[src/rtl/mouse_position_tracker.sv]
`default_nettype none
// ============================================================================
// Module : mouse_position_tracker
// Brief  : 3-stage PS/2 packet -> absolute cursor position, wheel and buttons
// Rev    : 1.0
// ============================================================================
module mouse_position_tracker #(
  parameter int POS_W    = 10,
  parameter int LIMIT_X  = 640,
  parameter int LIMIT_Y  = 480,
  parameter int SHIFT    = 0,
  parameter int WRAP     = 0,
  parameter int INVERT_Y = 1,
  parameter int WHEEL    = 1
) (
  input  logic             clk,
  input  logic             reset,
  input  logic             pkt_valid,
  input  logic [7:0]       pkt_status,
  input  logic [7:0]       pkt_dx,
  input  logic [7:0]       pkt_dy,
  input  logic [7:0]       pkt_dz,
  input  logic             set_pos,
  input  logic [POS_W-1:0] set_x,
  input  logic [POS_W-1:0] set_y,
  output logic [POS_W-1:0] mouse_x,
  output logic [POS_W-1:0] mouse_y,
  output logic [7:0]       mouse_z,
  output logic [2:0]       mouse_buttons,
  output logic             intr,
  output logic             moved,
  output logic             button_event
);

  localparam int c_res_w = (SHIFT > 0) ? SHIFT : 1;
  localparam int c_acc_w = 11;
  localparam int c_new_w = ((POS_W > c_acc_w) ? POS_W : c_acc_w) + 2;

  localparam logic [POS_W-1:0]          c_max_x  = POS_W'(LIMIT_X - 1);
  localparam logic [POS_W-1:0]          c_max_y  = POS_W'(LIMIT_Y - 1);
  localparam logic [POS_W-1:0]          c_home_x = POS_W'(LIMIT_X / 2);
  localparam logic [POS_W-1:0]          c_home_y = POS_W'(LIMIT_Y / 2);
  localparam logic signed [c_new_w-1:0] c_lim_x  = c_new_w'(LIMIT_X);
  localparam logic signed [c_new_w-1:0] c_lim_y  = c_new_w'(LIMIT_Y);

  function automatic logic signed [9:0] decode(input logic [7:0] mag,
                                               input logic       sign,
                                               input logic       ovf);
    logic [8:0] d;
    if (ovf) d = sign ? 9'h100 : 9'h0FF;
    else     d = {sign, mag};
    return {d[8], d};
  endfunction

  // Edge handling; |step| <= 256 < limit, so one correction is always enough.
  function automatic logic [POS_W-1:0] fit(input logic signed [c_new_w-1:0] v,
                                           input logic signed [c_new_w-1:0] lim);
    logic signed [c_new_w-1:0] t;
    t = v;
    if (WRAP != 0) begin
      if (v[c_new_w-1])  t = v + lim;
      else if (v >= lim) t = v - lim;
    end else begin
      if (v[c_new_w-1])  t = '0;
      else if (v >= lim) t = lim - c_new_w'(1);
    end
    return POS_W'(t);
  endfunction

  // ---------------- stage 1: decode ----------------
  logic signed [9:0] w_dx, w_dy_raw, w_dy;
  logic [7:0]        w_dz;

  assign w_dx     = decode(pkt_dx, pkt_status[4], pkt_status[6]);
  assign w_dy_raw = decode(pkt_dy, pkt_status[5], pkt_status[7]);
  assign w_dy     = (INVERT_Y != 0) ? -w_dy_raw : w_dy_raw;
  assign w_dz     = (WHEEL != 0) ? pkt_dz : 8'h00;

  logic              r_s1_valid;
  logic signed [9:0] r_s1_dx, r_s1_dy;
  logic [7:0]        r_s1_dz;
  logic [2:0]        r_s1_btn;

  always_ff @(posedge clk) begin
    if (reset) r_s1_valid <= 1'b0;
    else       r_s1_valid <= pkt_valid;
    if (pkt_valid) begin
      r_s1_dx  <= w_dx;
      r_s1_dy  <= w_dy;
      r_s1_dz  <= w_dz;
      r_s1_btn <= pkt_status[2:0];
    end
  end

  // ---------------- stage 2: scale ----------------
  logic [c_res_w-1:0]        r_res_x, r_res_y;
  logic signed [c_acc_w-1:0] w_acc_x, w_acc_y, w_step_x, w_step_y;

  assign w_acc_x  = $signed({{(c_acc_w-c_res_w){1'b0}}, r_res_x}) + $signed({r_s1_dx[9], r_s1_dx});
  assign w_acc_y  = $signed({{(c_acc_w-c_res_w){1'b0}}, r_res_y}) + $signed({r_s1_dy[9], r_s1_dy});
  assign w_step_x = w_acc_x >>> SHIFT;
  assign w_step_y = w_acc_y >>> SHIFT;

  // With SHIFT=0 there is no fractional part, so the residual stays zero.
  always_ff @(posedge clk) begin
    if (reset || set_pos) begin
      r_res_x <= '0;
      r_res_y <= '0;
    end else if (r_s1_valid && (SHIFT > 0)) begin
      r_res_x <= w_acc_x[c_res_w-1:0];
      r_res_y <= w_acc_y[c_res_w-1:0];
    end
  end

  logic                      r_s2_valid;
  logic signed [c_acc_w-1:0] r_s2_sx, r_s2_sy;
  logic [7:0]                r_s2_dz;
  logic [2:0]                r_s2_btn;

  always_ff @(posedge clk) begin
    if (reset) r_s2_valid <= 1'b0;
    else       r_s2_valid <= r_s1_valid;
    if (r_s1_valid) begin
      r_s2_sx  <= w_step_x;
      r_s2_sy  <= w_step_y;
      r_s2_dz  <= r_s1_dz;
      r_s2_btn <= r_s1_btn;
    end
  end

  // ---------------- stage 3: commit ----------------
  logic signed [c_new_w-1:0] w_new_x, w_new_y;
  logic [POS_W-1:0]          w_pos_x, w_pos_y, w_set_x, w_set_y;
  logic signed [8:0]         w_z_sum;
  logic [7:0]                w_z_next;

  assign w_new_x = $signed({{(c_new_w-POS_W){1'b0}}, mouse_x})
                 + $signed({{(c_new_w-c_acc_w){r_s2_sx[c_acc_w-1]}}, r_s2_sx});
  assign w_new_y = $signed({{(c_new_w-POS_W){1'b0}}, mouse_y})
                 + $signed({{(c_new_w-c_acc_w){r_s2_sy[c_acc_w-1]}}, r_s2_sy});
  assign w_pos_x = fit(w_new_x, c_lim_x);
  assign w_pos_y = fit(w_new_y, c_lim_y);

  assign w_set_x = (set_x > c_max_x) ? c_max_x : set_x;
  assign w_set_y = (set_y > c_max_y) ? c_max_y : set_y;

  assign w_z_sum  = $signed({mouse_z[7], mouse_z}) + $signed({r_s2_dz[7], r_s2_dz});
  assign w_z_next = (w_z_sum[8] != w_z_sum[7]) ? (w_z_sum[8] ? 8'h80 : 8'h7F) : w_z_sum[7:0];

  // A coincident load overrides only the X/Y part of a commit.
  always_ff @(posedge clk) begin
    if (reset) begin
      mouse_x       <= c_home_x;
      mouse_y       <= c_home_y;
      mouse_z       <= 8'h00;
      mouse_buttons <= 3'b000;
      intr          <= 1'b0;
      moved         <= 1'b0;
      button_event  <= 1'b0;
    end else begin
      intr         <= r_s2_valid;
      moved        <= 1'b0;
      button_event <= r_s2_valid && (r_s2_btn != mouse_buttons);
      if (r_s2_valid) begin
        mouse_z       <= w_z_next;
        mouse_buttons <= r_s2_btn;
      end
      if (set_pos) begin
        mouse_x <= w_set_x;
        mouse_y <= w_set_y;
      end else if (r_s2_valid) begin
        mouse_x <= w_pos_x;
        mouse_y <= w_pos_y;
        moved   <= (w_pos_x != mouse_x) || (w_pos_y != mouse_y);
      end
    end
  end

endmodule
`default_nettype wire
[config.mk]
export PLATFORM = asap7
export DESIGN_NAME = mouse_position_tracker
export DESIGN_NICKNAME = d
export VERILOG_FILES = /design/src/rtl/mouse_position_tracker.sv
export SDC_FILE = /design/constraint.sdc
export NUM_CORES = 1
export LEC_CHECK = 0
export BUFFER_PORTS_ARGS = -buffer_cell BUFx2_ASAP7_75t_R
export CAP_MARGIN = 20
export CORE_MARGIN = 1
export CORE_UTILIZATION = 40
export CORNER = WC
export CTS_CLUSTER_SIZE = 12
export DETAILED_ROUTE_END_ITERATION = 8
export HOLD_SLACK_MARGIN = 10.0
export PLACE_DENSITY_LB_ADDON = 0.25
export SLEW_MARGIN = 40
export SYNTH_ARGS = -nofsm -noshare
export SYNTH_HDL_FRONTEND = slang
export SYNTH_SLANG_ARGS = --single-unit
[constraint.sdc]
# times in ps, capacitances in fF
create_clock -name clk -period 700 [get_ports clk]
set_input_delay 140 -clock clk [delete_from_list [all_inputs] [get_ports clk]]
set_output_delay 140 -clock clk [all_outputs]
set_load 2 [all_outputs]
# Word-level counts from Yosys, hierarchy flattened
# Index checks and enable logic that the tools add are counted.
[word_totals] regBits=96 inputBits=56 out_inout_bits=34 elab_cells=50
[op_classes] add_sub_neg=4 order_cmp=4 n_eq_ne=4 muxes=16 bitwise_logic=1 reduce_logical=4
[op_table] operator="$mux 10" n=10
[op_table] operator="$mux 9" n=4
[op_table] operator="$ne 10x10->1" n=2
[op_table] operator="$mux 8" n=2
[op_table] operator="$add 11x10->12" n=1
[op_table] operator="$add 11x9->12" n=1
[op_table] operator="$ge 12x10->1 const B" n=1
[op_table] operator="$ge 12x11->1 const B" n=1
[op_table] operator="$gt 10x10->1 const B" n=1
[op_table] operator="$gt 10x9->1 const B" n=1
[op_table] operator="$neg 9->10" n=1
[op_table] operator="$add 8x8->9" n=1
[op_table] operator="$ne 3x3->1" n=1
[op_table] operator="$reduce_or 3->1" n=1
[op_table] operator="$reduce_bool 2->1" n=1
[op_table] operator="$logic_and 1x1->1" n=1
[op_table] operator="$logic_or 1x1->1" n=1
[op_table] operator="$ne 1x1->1" n=1
[op_table] operator="$not 1->1" n=1

# Depth between registers and ports, before layout
# Gate-level depths: netlist of the first run.
[depth] word_depth=6 mapped_depth=14 mapped_depth_nobuf=14

# Least setup slack after synthesis of the first run
# Ideal clock, no wire load.
[synth_timing] path_type="register to register" startpoint="register r_s2_dz[0]" endpoint="register mouse_z[1]" setup_time_ps=8.5 arrival_time_ps=725.2 required_time_ps=691.5 path_slack_ps=-33.7 stages_incl_launch_ff=15 n_path_buf=1 period_less_slack_ps=733.7 path_cell_list="DFFHQNx1 OR2x2 FAx1 INVx1 FAx1 INVx1 MAJx2 MAJx2 MAJx2 MAJx2 FAx1 AOI21x1 OAI21x1 OA211x2 BUFx2"
[synth_via] elab_chain_len=3 elab_cells_between_ends=4 classes_between="add/sub (1); eq/ne (1); mux (2)"
[synth_lines] element="start: declaration" line_no="117" text="logic [7:0] r_s2_dz;"
[synth_lines] element="start signal: assignment" line_no="126" text="r_s2_dz <= r_s1_dz;"
[synth_lines] element="$add 8x8->9 *" line_no="147" text="assign w_z_sum = $signed({mouse_z[7], mouse_z}) + $signed({r_s2_dz[7], r_s2_dz});"
[synth_lines] element="$mux 8 / $ne 1x1->1 (equally long branches)" line_no="148" text="assign w_z_next = (w_z_sum[8] != w_z_sum[7]) ? (w_z_sum[8] ? 8'h80 : 8'h7F) : w_z_sum[7:0];"
[synth_lines] element="$mux 8 *" line_no="148"
[synth_lines] element="end signal: assignment" line_no="165" text="mouse_z <= w_z_next;"
[synth_lines] element="end: declaration" line_no="28" text="output logic [7:0] mouse_z,"
# Every way passes the cells marked *; elsewhere a longest branch is shown, timed or not.
# A chain may end at the register's enable or synchronous reset.

# Worst setup path in the final report of the first run
[layout_timing] startpoint="register mouse_z[0]" endpoint="register mouse_z[3]"
[layout_via] elab_chain_len=3 elab_cells_between_ends=4 classes_between="add/sub (1); eq/ne (1); mux (2)"
[layout_lines] element="$add 8x8->9 *" line_no="147"
[layout_lines] element="$mux 8 / $ne 1x1->1 (equally long branches)" line_no="148"
[layout_lines] element="$mux 8 *" line_no="148"
# Marks and branches as above.

==> results.yml, run 1 <==
route:
  top_layer_used: "M5"
  drt-vias-per-instance: 6.76
  wl_per_cell_um: 1.87
  drtAntennaViolNets: 0
  wl_m2_um: 792
  vias: 6169
  routed_wl_um: 1710
  drtIter0Drc: 199
  drt_pass1_iterations: 4
  dr_wl_m3_um: 737
  dr_wl_m4_um: 119
  drcViolationCount: 0
floorplan:
  chipWidth_um: 16.9
  core_area_um2: 216
  initial_core_util_pct: 41.0
  core.rowCount: 54
  die_h_um: 16.9
  die_area_um2: 285
  pin_count: 90
grt:
  grt_pass1_vias: 5707
  grt_use_total_pct: 7.32
  grt_pass1_wl_um: 2750
  grt_max_degree: 36
  overflow: 0
placement:
  detailedPlace.worstSlack_ps: -0.694
  gp_congestion: 0.598
  io_buffers: 87
  dp_hpwl_um: 1370
  dp_cells: 888
clock_network:
  ctsHoldBuffers: 0
  clk_latency_ps: 100
  clkSinkCount: 95
  path_clk_slew_ps: 49
  htree_num_levels: 3
  cts_buffer_depth: 2
  cts_root_buf: "BUFx4"
  cts_inserted_buffers: 9
  cts_resized: 0
  cts_tree: "built"
worst_setup_path:
  worstPathArrival_ps: 791
  cp-end-kind: "register"
  cp_max_fo: 4
  worstPathRequired_ps: 799
  r2r_slack_ps: 7
  critPathLaunchType: "register"
  path_class: "register to register"
timing:
  fin_ws_ps: 7.42
  setup_violations: 0
  slew_headroom_pct: 52.6
  finClkSkew_ps: 7.60
  hold_viol: 0
  rsz0062_at_grt: "yes"
  slew_viol_final: 0
  setup-tns-final_ps: 0
  tightest_slew_ps: 152
  period_share_pct: 98.9
  fmax_mhz: 1440
  min_period_ps: 693
synth:
  ys_seq_area_share_pct: 31.3
  ys.warnings.count: 1
  synth-seq-cells: 95
  synthesis.instances: 722
  synth_cell_types: 40
  avgSynthCellArea_um2: 0.123
  synth_flop_cell: "DFFHQNx1"
  synth_nets: 784
  syn_area_um2: 88.5
  async_flop_share_pct: 0
final_layout:
  utilization_pct: 46.3
  nets: 861
  fillers: 1147
  final_common_cell: "BUFx2"
  multiInputGateArea_um2: 52.1
  area_growth_pct: 12.8
  drive_above_1_share_pct: 45.5
  ff_latch_area_um2: 27.7
  layout_common_cells: "115 x BUFx2, 100 x INVx1, 94 x DFFHQNx1, 59 x OA21x2, 57 x NAND2x1"
  n_antenna_cell: 0
  fin_cells: 912
hold_path:
  hold_path.class: "input pin to register"
power:
  p_leak_nw: 1100
  power_density_nw_per_um2: 4230
  total_power_mw: 0.422
  irDropWorstVdd_mv: 1.10
run:
  cap_violations: 0
status:
  status: "finished clean"
==> path summary, 6_finish.rpt <==
check                           from                      end  cells after the start
min reg2reg     r_s1_dx[4]$_DFFE_PP_     r_s1_dx[4]$_DFFE_PP_                      1
min                    pkt_status[5]     r_s1_dy[9]$_DFFE_PP_                      3
max          mouse_z[0]$_SDFFE_PP0P_  mouse_z[3]$_SDFFE_PP0P_                     14
max reg2reg  mouse_z[0]$_SDFFE_PP0P_  mouse_z[3]$_SDFFE_PP0P_                     14
==> cell usage after synthesis, types with 5 or more instances <==
cell	instances	area, um^2
AND3x1	14	1.22
OR3x1	28	2.45
OA211x2	38	4.43
DFFHQNx1	95	27.7
AO21x1	51	4.46
OR2x2	14	1.22
AOI211x1	5	0.875
NAND2x1	57	4.99
BUFx2	52	3.79
AND2x2	34	2.97
OAI22x1	7	1.02
OAI21x1	12	1.40
AO221x1	8	1.17
FAx1	6	1.22
OA21x2	59	6.02
INVx1	102	4.46
XNOR2x2	31	4.97
MAJx2	16	2.10
NOR2x1	10	0.875
XOR2x2	25	4.01
AND4x1	11	1.12
AOI21x1	12	1.40
==> layer usage <==
metal | vias up | GRT usage, %
M2 | 3287 | 19.1
M5 | 0 | 2.23
M3 | 281 | 12.8
M4 | 61 | 1.86
M6 | 0 | 0
M1 | 2540 | -
M7 | - | 0
==> area by class of cell <==
class	instances	share of cell area, %
multi-input cells	467	52.2
flip-flops and latches	95	27.8
repair buffers	121	9.30
inverters	104	4.62
well taps	108	3.15
clock inverters	6	1.52
clock buffers	10	1.36
tie cells	1	0.0438
==> state kept, by name, indices dropped and copies added, names as in the netlist, 3 cells and up <==
register,cells
r_s1_btn,3
r_s1_dy,10
r_s1_dz,8
mouse_buttons,3
mouse_x,10
r_s2_sy,10
mouse_z,8
r_s2_sx,9
mouse_y,9
r_s1_dx,9
r_s2_dz,8
r_s2_btn,3
==> kinds of logic (layout without fill, tap and decap cells) <==
kind of cell / count (synthesis) / in the layout / share of synthesized area, %
AOI/OAI and AO/OA: 202 / 202 / 25.3
and+or+nand+nor: 184 / 184 / 19.1
buffers and inverters: 159 / 241 / 9.75
DFF: 95 / 95 / 31.3
xor gates and xnor gates: 59 / 59 / 10.7
adders and majority gates: 22 / 22 / 3.76
other: 1 / 1 / 0.0494
==> worst max-delay path, stage by stage (launching register included) <==
cell	delay, ps
DFFHQNx1	89
OR2x2	44
FAx1	30
INVx1	27
FAx1	42
INVx1	25
MAJx2	46
MAJx2	45
MAJx2	44
MAJx2	48
FAx1	82
AOI21x1	40
BUFx3	50
OAI21x1	19
OA211x2	61
==> stage by stage <==
| step | hold WS (ps) | instance area, um^2 |
|---|---|---|
| global route | 72.9 | 99.8 |
| CTS | 72.5 | 99.2 |
| floorplan | 74.0 | 88.6 |
| detailed placement | 78.4 | 96.2 |
| finish | 76.4 | 99.8 |
| global placement | 77.0 | 95.8 |
==> report_power, final <==
group | leakage, nW | total (mW) | switching, mW | internal (mW)
Sequential | 290 | 0.160 | 0.0164 | 0.143
Combinational | 774 | 0.176 | 0.0782 | 0.0967
Clock | 39.2 | 0.0869 | 0.0510 | 0.0359
==> what timing repair did <==
item | CTS | global route
pin swaps | 5 | 7
endpoints found under the setup margin | 4 | 7
hold endpoints to repair | 0 | 0
setup buffers | 2 | 4
Power figures use the tool's default switching activity.
==> run 2, diff against run 1 <==
Settings changed: CTS_BUF_LIST set to BUFx4_ASAP7_75t_R BUFx8_ASAP7_75t_R BUFx16f_ASAP7_75t_R.
==> results.yml, run 2 (synthesized netlist as in run 1, its figures left out) <==
route:
  routed_wl_um: 1710
  drt_pass1_iterations: 4
  drtAntennaViolNets: 0
  wl_per_cell_um: 1.87
  drtIter0Drc: 199
  drt-vias-per-instance: 6.76
  vias: 6169
  drcViolationCount: 0
timing:
  setup_violations: 0
  tightest_slew_ps: 152
  slew_viol_final: 0
  setup-tns-final_ps: 0
  min_period_ps: 693
  period_share_pct: 98.9
  hold_viol: 0
  finClkSkew_ps: 7.60
  fin_ws_ps: 7.42
  rsz0062_at_grt: "yes"
  fmax_mhz: 1440
  slew_headroom_pct: 52.6
grt:
  grt_util_m3_pct: 12.8
  grt_pass1_vias: 5707
  grt.busiest_layer: "M2"
  globalRoutem2Util_pct: 19.1
  grt_use_total_pct: 7.32
  overflow: 0
  grt_max_degree: 36
  m4_usage_pct: 1.86
  grt_pass1_wl_um: 2750
floorplan:
  die_area_um2: 285
  pin_count: 90
  core.rowCount: 54
  die_h_um: 16.9
  core_area_um2: 216
  initial_core_util_pct: 41.0
  chipWidth_um: 16.9
final_layout:
  n_antenna_cell: 0
  layout_common_cells: "115 x BUFx2, 100 x INVx1, 94 x DFFHQNx1, 59 x OA21x2, 57 x NAND2x1"
  nets: 861
  final_common_cell: "BUFx2"
  fin_cells: 912
  fillers: 1148
  area_growth_pct: 12.7
  reg_top3: "mouse_x: 10 flops, r_s1_dy: 10 flops, r_s2_sy: 10 flops"
  utilization_pct: 46.2
  final_area_um2: 99.7
  drive_above_1_share_pct: 45.5
worst_setup_path:
  worstPathRequired_ps: 799
  worstPathArrival_ps: 791
  cp_max_fo: 4
  slowest_stage: "DFFHQNx1"
  critical_path.max_stage_delay_ps: 89
  crit_family: "adder cells"
  cp.buffers_inverters: 3
  path_common_cell: "MAJx2"
  cp-end-kind: "register"
  path_class: "register to register"
  critPathLaunchType: "register"
  crit_chain: "OR2x2, FAx1, INVx1, FAx1, INVx1, MAJx2, MAJx2, MAJx2, MAJx2, FAx1, AOI21x1, BUFx3, OAI21x1, OA211x2"
hold_path:
  hold_path.class: "input pin to register"
clock_network:
  path_clk_slew_ps: 49
  cts_inserted_buffers: 9
  clk_latency_ps: 100
  htree_num_levels: 3
  cts_resized: 0
  ctsHoldBuffers: 0
  cts_root_buf: "BUFx4"
  cts_tree: "built"
  clkSinkCount: 95
  cts_buffer_depth: 2
placement:
  gp_congestion: 0.598
  dp_cells: 888
  io_buffers: 87
  dp_hpwl_um: 1370
  placed_area_um2: 96.2
  detailedPlace.worstSlack_ps: -0.694
power:
  irDropWorstVdd_mv: 1.10
  p_leak_nw: 1100
  power_density_nw_per_um2: 4200
run:
  cap_violations: 0
status:
  status: "finished clean"
run 2: changes by cell type in the layout (fill, tap and decap cells not counted):
cell and delta:
BUFx16f +1, BUFx24 -1
run 2: worst reg2reg max path, stage delays in order, from the launching register on:
cell	delay (ps)
DFFHQNx1	89
OR2x2	44
FAx1	30
INVx1	27
FAx1	42
INVx1	25
MAJx2	46
MAJx2	45
MAJx2	44
MAJx2	48
FAx1	82
AOI21x1	40
BUFx3	51
OAI21x1	19
OA211x2	61
run 2: path summary, 6_finish.rpt:
kind	start	to	slack (ps)	cells after the start
worst max-delay path	mouse_z[0]$_SDFFE_PP0P_	mouse_z[3]$_SDFFE_PP0P_	7	14
worst min-delay path	pkt_status[5]	r_s1_dy[9]$_DFFE_PP_	76	3
worst max register to register	mouse_z[0]$_SDFFE_PP0P_	mouse_z[3]$_SDFFE_PP0P_	7	14
worst min register to register	r_s1_dx[4]$_DFFE_PP_	r_s1_dx[4]$_DFFE_PP_	78	1
run 2: through the flow:
step | hold slack [ps] | power, mW
6_report | 76.4 | 0.419
5_1_grt | 72.9 | 0.434
4_1_cts | 72.5 | 0.419
2_1_floorplan | 74.0 | 0.315
3_5_place_dp | 78.4 | 0.338
3_3_place_gp | 77.0 | 0.335
run 2: final cells by class:
cell class              instances  area, um^2  area share, %
flip-flops and latches         95        27.7           27.8
repair buffers                121        9.29           9.31
multi-input cells             467        52.1           52.3
tie cells                       1      0.0437         0.0439
inverters                     104        4.61           4.62
well taps                     108        3.15           3.16
clock buffers                  10        1.24           1.24
clock inverters                 6        1.52           1.52
run 2: report_power, final:
part / internal, mW / switching (mW)
registers: 0.143 / 0.0164
clock network: 0.0322 / 0.0510
logic: 0.0967 / 0.0782
total: 0.272 / 0.146
run 2: timing repair:
item,in CTS,in global routing
setup buffers,2,4
pin swaps,5,7
setup endpoints to repair,4,7
run 2: per-layer routing:
layer	up-vias	wire length, um
M5	0	59
M2	3287	792
M7	-	0
M3	281	737
M6	0	0
M1	2540	-
M4	61	119
==> run 3, diff against run 2 <==
Settings changed: CORE_UTILIZATION 40 to 29.
==> results.yml, run 3 (synthesized netlist as in run 1, its figures left out) <==
clock_network:
  ctsHoldBuffers: 0
  cts_inserted_buffers: 9
  cts_root_buf: "BUFx4"
  cts_resized: 0
  clkSinkCount: 95
  clk_latency_ps: 103
  cts_tree: "built"
  htree_num_levels: 3
  cts_buffer_depth: 2
  path_clk_slew_ps: 51
route:
  top_layer_used: "M5"
  routed_wl_um: 1860
  drt_pass1_iterations: 3
  wl_m2_um: 924
  vias: 6089
  dr_wl_m3_um: 762
  drt-vias-per-instance: 6.53
  dr_wl_m4_um: 102
  drtIter0Drc: 86
  wl_per_cell_um: 2.00
  drcViolationCount: 0
  drtAntennaViolNets: 0
floorplan:
  core.rowCount: 64
  core_area_um2: 301
  initial_core_util_pct: 29.4
  pin_count: 90
  chipWidth_um: 19.5
  die_h_um: 19.5
  die_area_um2: 379
worst_setup_path:
  worstPathRequired_ps: 803
  setup.worst_path.start: "mouse_z[0]$_SDFFE_PP0P_"
  critPathLaunchType: "register"
  worstPathArrival_ps: 786
  reg2reg_depth: 14
  r2r-end: "mouse_z[3]$_SDFFE_PP0P_"
  reg2reg_from: "mouse_z[0]$_SDFFE_PP0P_"
  cp-end-kind: "register"
  path_class: "register to register"
  cp_max_fo: 4
  r2r_slack_ps: 16
hold_path:
  min-delay-start: "pkt_status[5]"
  hold_path.class: "input pin to register"
  min_delay_worst_endpoint: "r_s1_dy[9]$_DFFE_PP_"
  min_path_cells: 3
grt:
  overflow: 0
  grt_pass1_vias: 5459
  grt_max_degree: 24
  grt_pass1_wl_um: 2870
  grt_use_total_pct: 5.94
timing:
  slew_viol_final: 0
  period_share_pct: 97.7
  hold_viol: 0
  fin_hold_ws_ps: 75.4
  setup_violations: 0
  finClkSkew_ps: 9.11
  tightest_slew_ps: 174
  min_period_ps: 684
  rsz0062_at_grt: "yes"
  fmax_mhz: 1460
  slew_headroom_pct: 45.8
power:
  total_power_mw: 0.414
  irDropWorstVdd_mv: 0.903
  power_density_nw_per_um2: 4130
  p_leak_nw: 1100
run:
  cap_violations: 0
final_layout:
  area_growth_pct: 13.4
  fillers: 1500
  nets: 861
  drive_above_1_share_pct: 45.4
  utilization_pct: 33.3
  reg_top3: "mouse_x: 10 flops, r_s1_dy: 10 flops, r_s2_sy: 10 flops"
  layout_common_cells: "115 x BUFx2, 101 x INVx1, 94 x DFFHQNx1, 59 x OA21x2, 57 x NAND2x1"
  fin_cells: 932
  n_antenna_cell: 0
  final_common_cell: "BUFx2"
placement:
  dp_cells: 914
  dp_hpwl_um: 1480
  gp_congestion: 0.572
  io_buffers: 87
status:
  status: "finished clean"
==> run 3: changes by cell type in the layout (fill, tap and decap cells not counted), sizes merged <==
cell     previous run  this run
CKINVDC             4         5
BUF               131       130
==> run 3: critical path, cell delays in order (launching register included) <==
cell and delay [ps]:
DFFHQNx1 89, OR2x2 44, FAx1 30, INVx1 28
FAx1 41, INVx1 25, MAJx2 45, MAJx2 47
MAJx2 45, MAJx2 48, FAx1 81, AOI21x1 34
BUFx3 48, OAI21x1 19, OA211x2 60
==> run 3: timing repair <==
item | in CTS | in global routing
setup buffers | 1 | 1
setup endpoints to repair | 2 | 6
pin swaps | 1 | 0
==> run 3: report_power, final <==
group,internal (mW),leakage [nW],switching (mW)
Clock,0.0256,30.2,0.0539
Combinational,0.0967,775,0.0775
Sequential,0.143,290,0.0164
==> run 3: per-stage QoR <==
| stage | cell area, um^2 | setup slack [ps] | TNS, ps |
|---|---|---|---|
| 2_1_floorplan | 88.6 | -33.5 | -205 |
| 3_3_place_gp | 96.5 | 7.31 | 0 |
| 3_5_place_dp | 97.4 | 5.24 | 0 |
| 4_1_cts | 100 | 1.92 | 0 |
| 5_1_grt | 100 | -12.5 | -63.2 |
| 6_report | 100 | 16.4 | 0 |
==> run 3: area by class of cell <==
cell class | count | area (um^2) | area share, %
Multi-Input combinational cell | 467 | 52.1 | 51.9
Sequential cell | 95 | 27.7 | 27.6
Clock buffer | 9 | 0.919 | 0.915
Inverter | 104 | 4.59 | 4.57
Tap cell | 128 | 3.73 | 3.72
Clock inverter | 7 | 1.90 | 1.89
Timing Repair Buffer | 121 | 9.35 | 9.31
Tie cell | 1 | 0.0437 | 0.0436
==> run 3: worst max-delay path by stage <==
stage,to,slack [ps]
after floorplan,mouse_z[1]$_SDFFE_PP0P_,-33
after global placement,mouse_z[1]$_SDFFE_PP0P_,7
after detailed placement,mouse_z[3]$_SDFFE_PP0P_,5
after CTS,mouse_z[1]$_SDFFE_PP0P_,2
after global routing,mouse_z[0]$_SDFFE_PP0P_,-12
final,mouse_z[3]$_SDFFE_PP0P_,16
==> run 3: routing by layer <==
layer | up-vias | global-route usage [%]
M1 | 2541 | -
M2 | 3270 | 15.9
M3 | 223 | 9.86
M4 | 55 | 1.30
M5 | 0 | 2.24
M6 | 0 | 0
M7 | - | 0
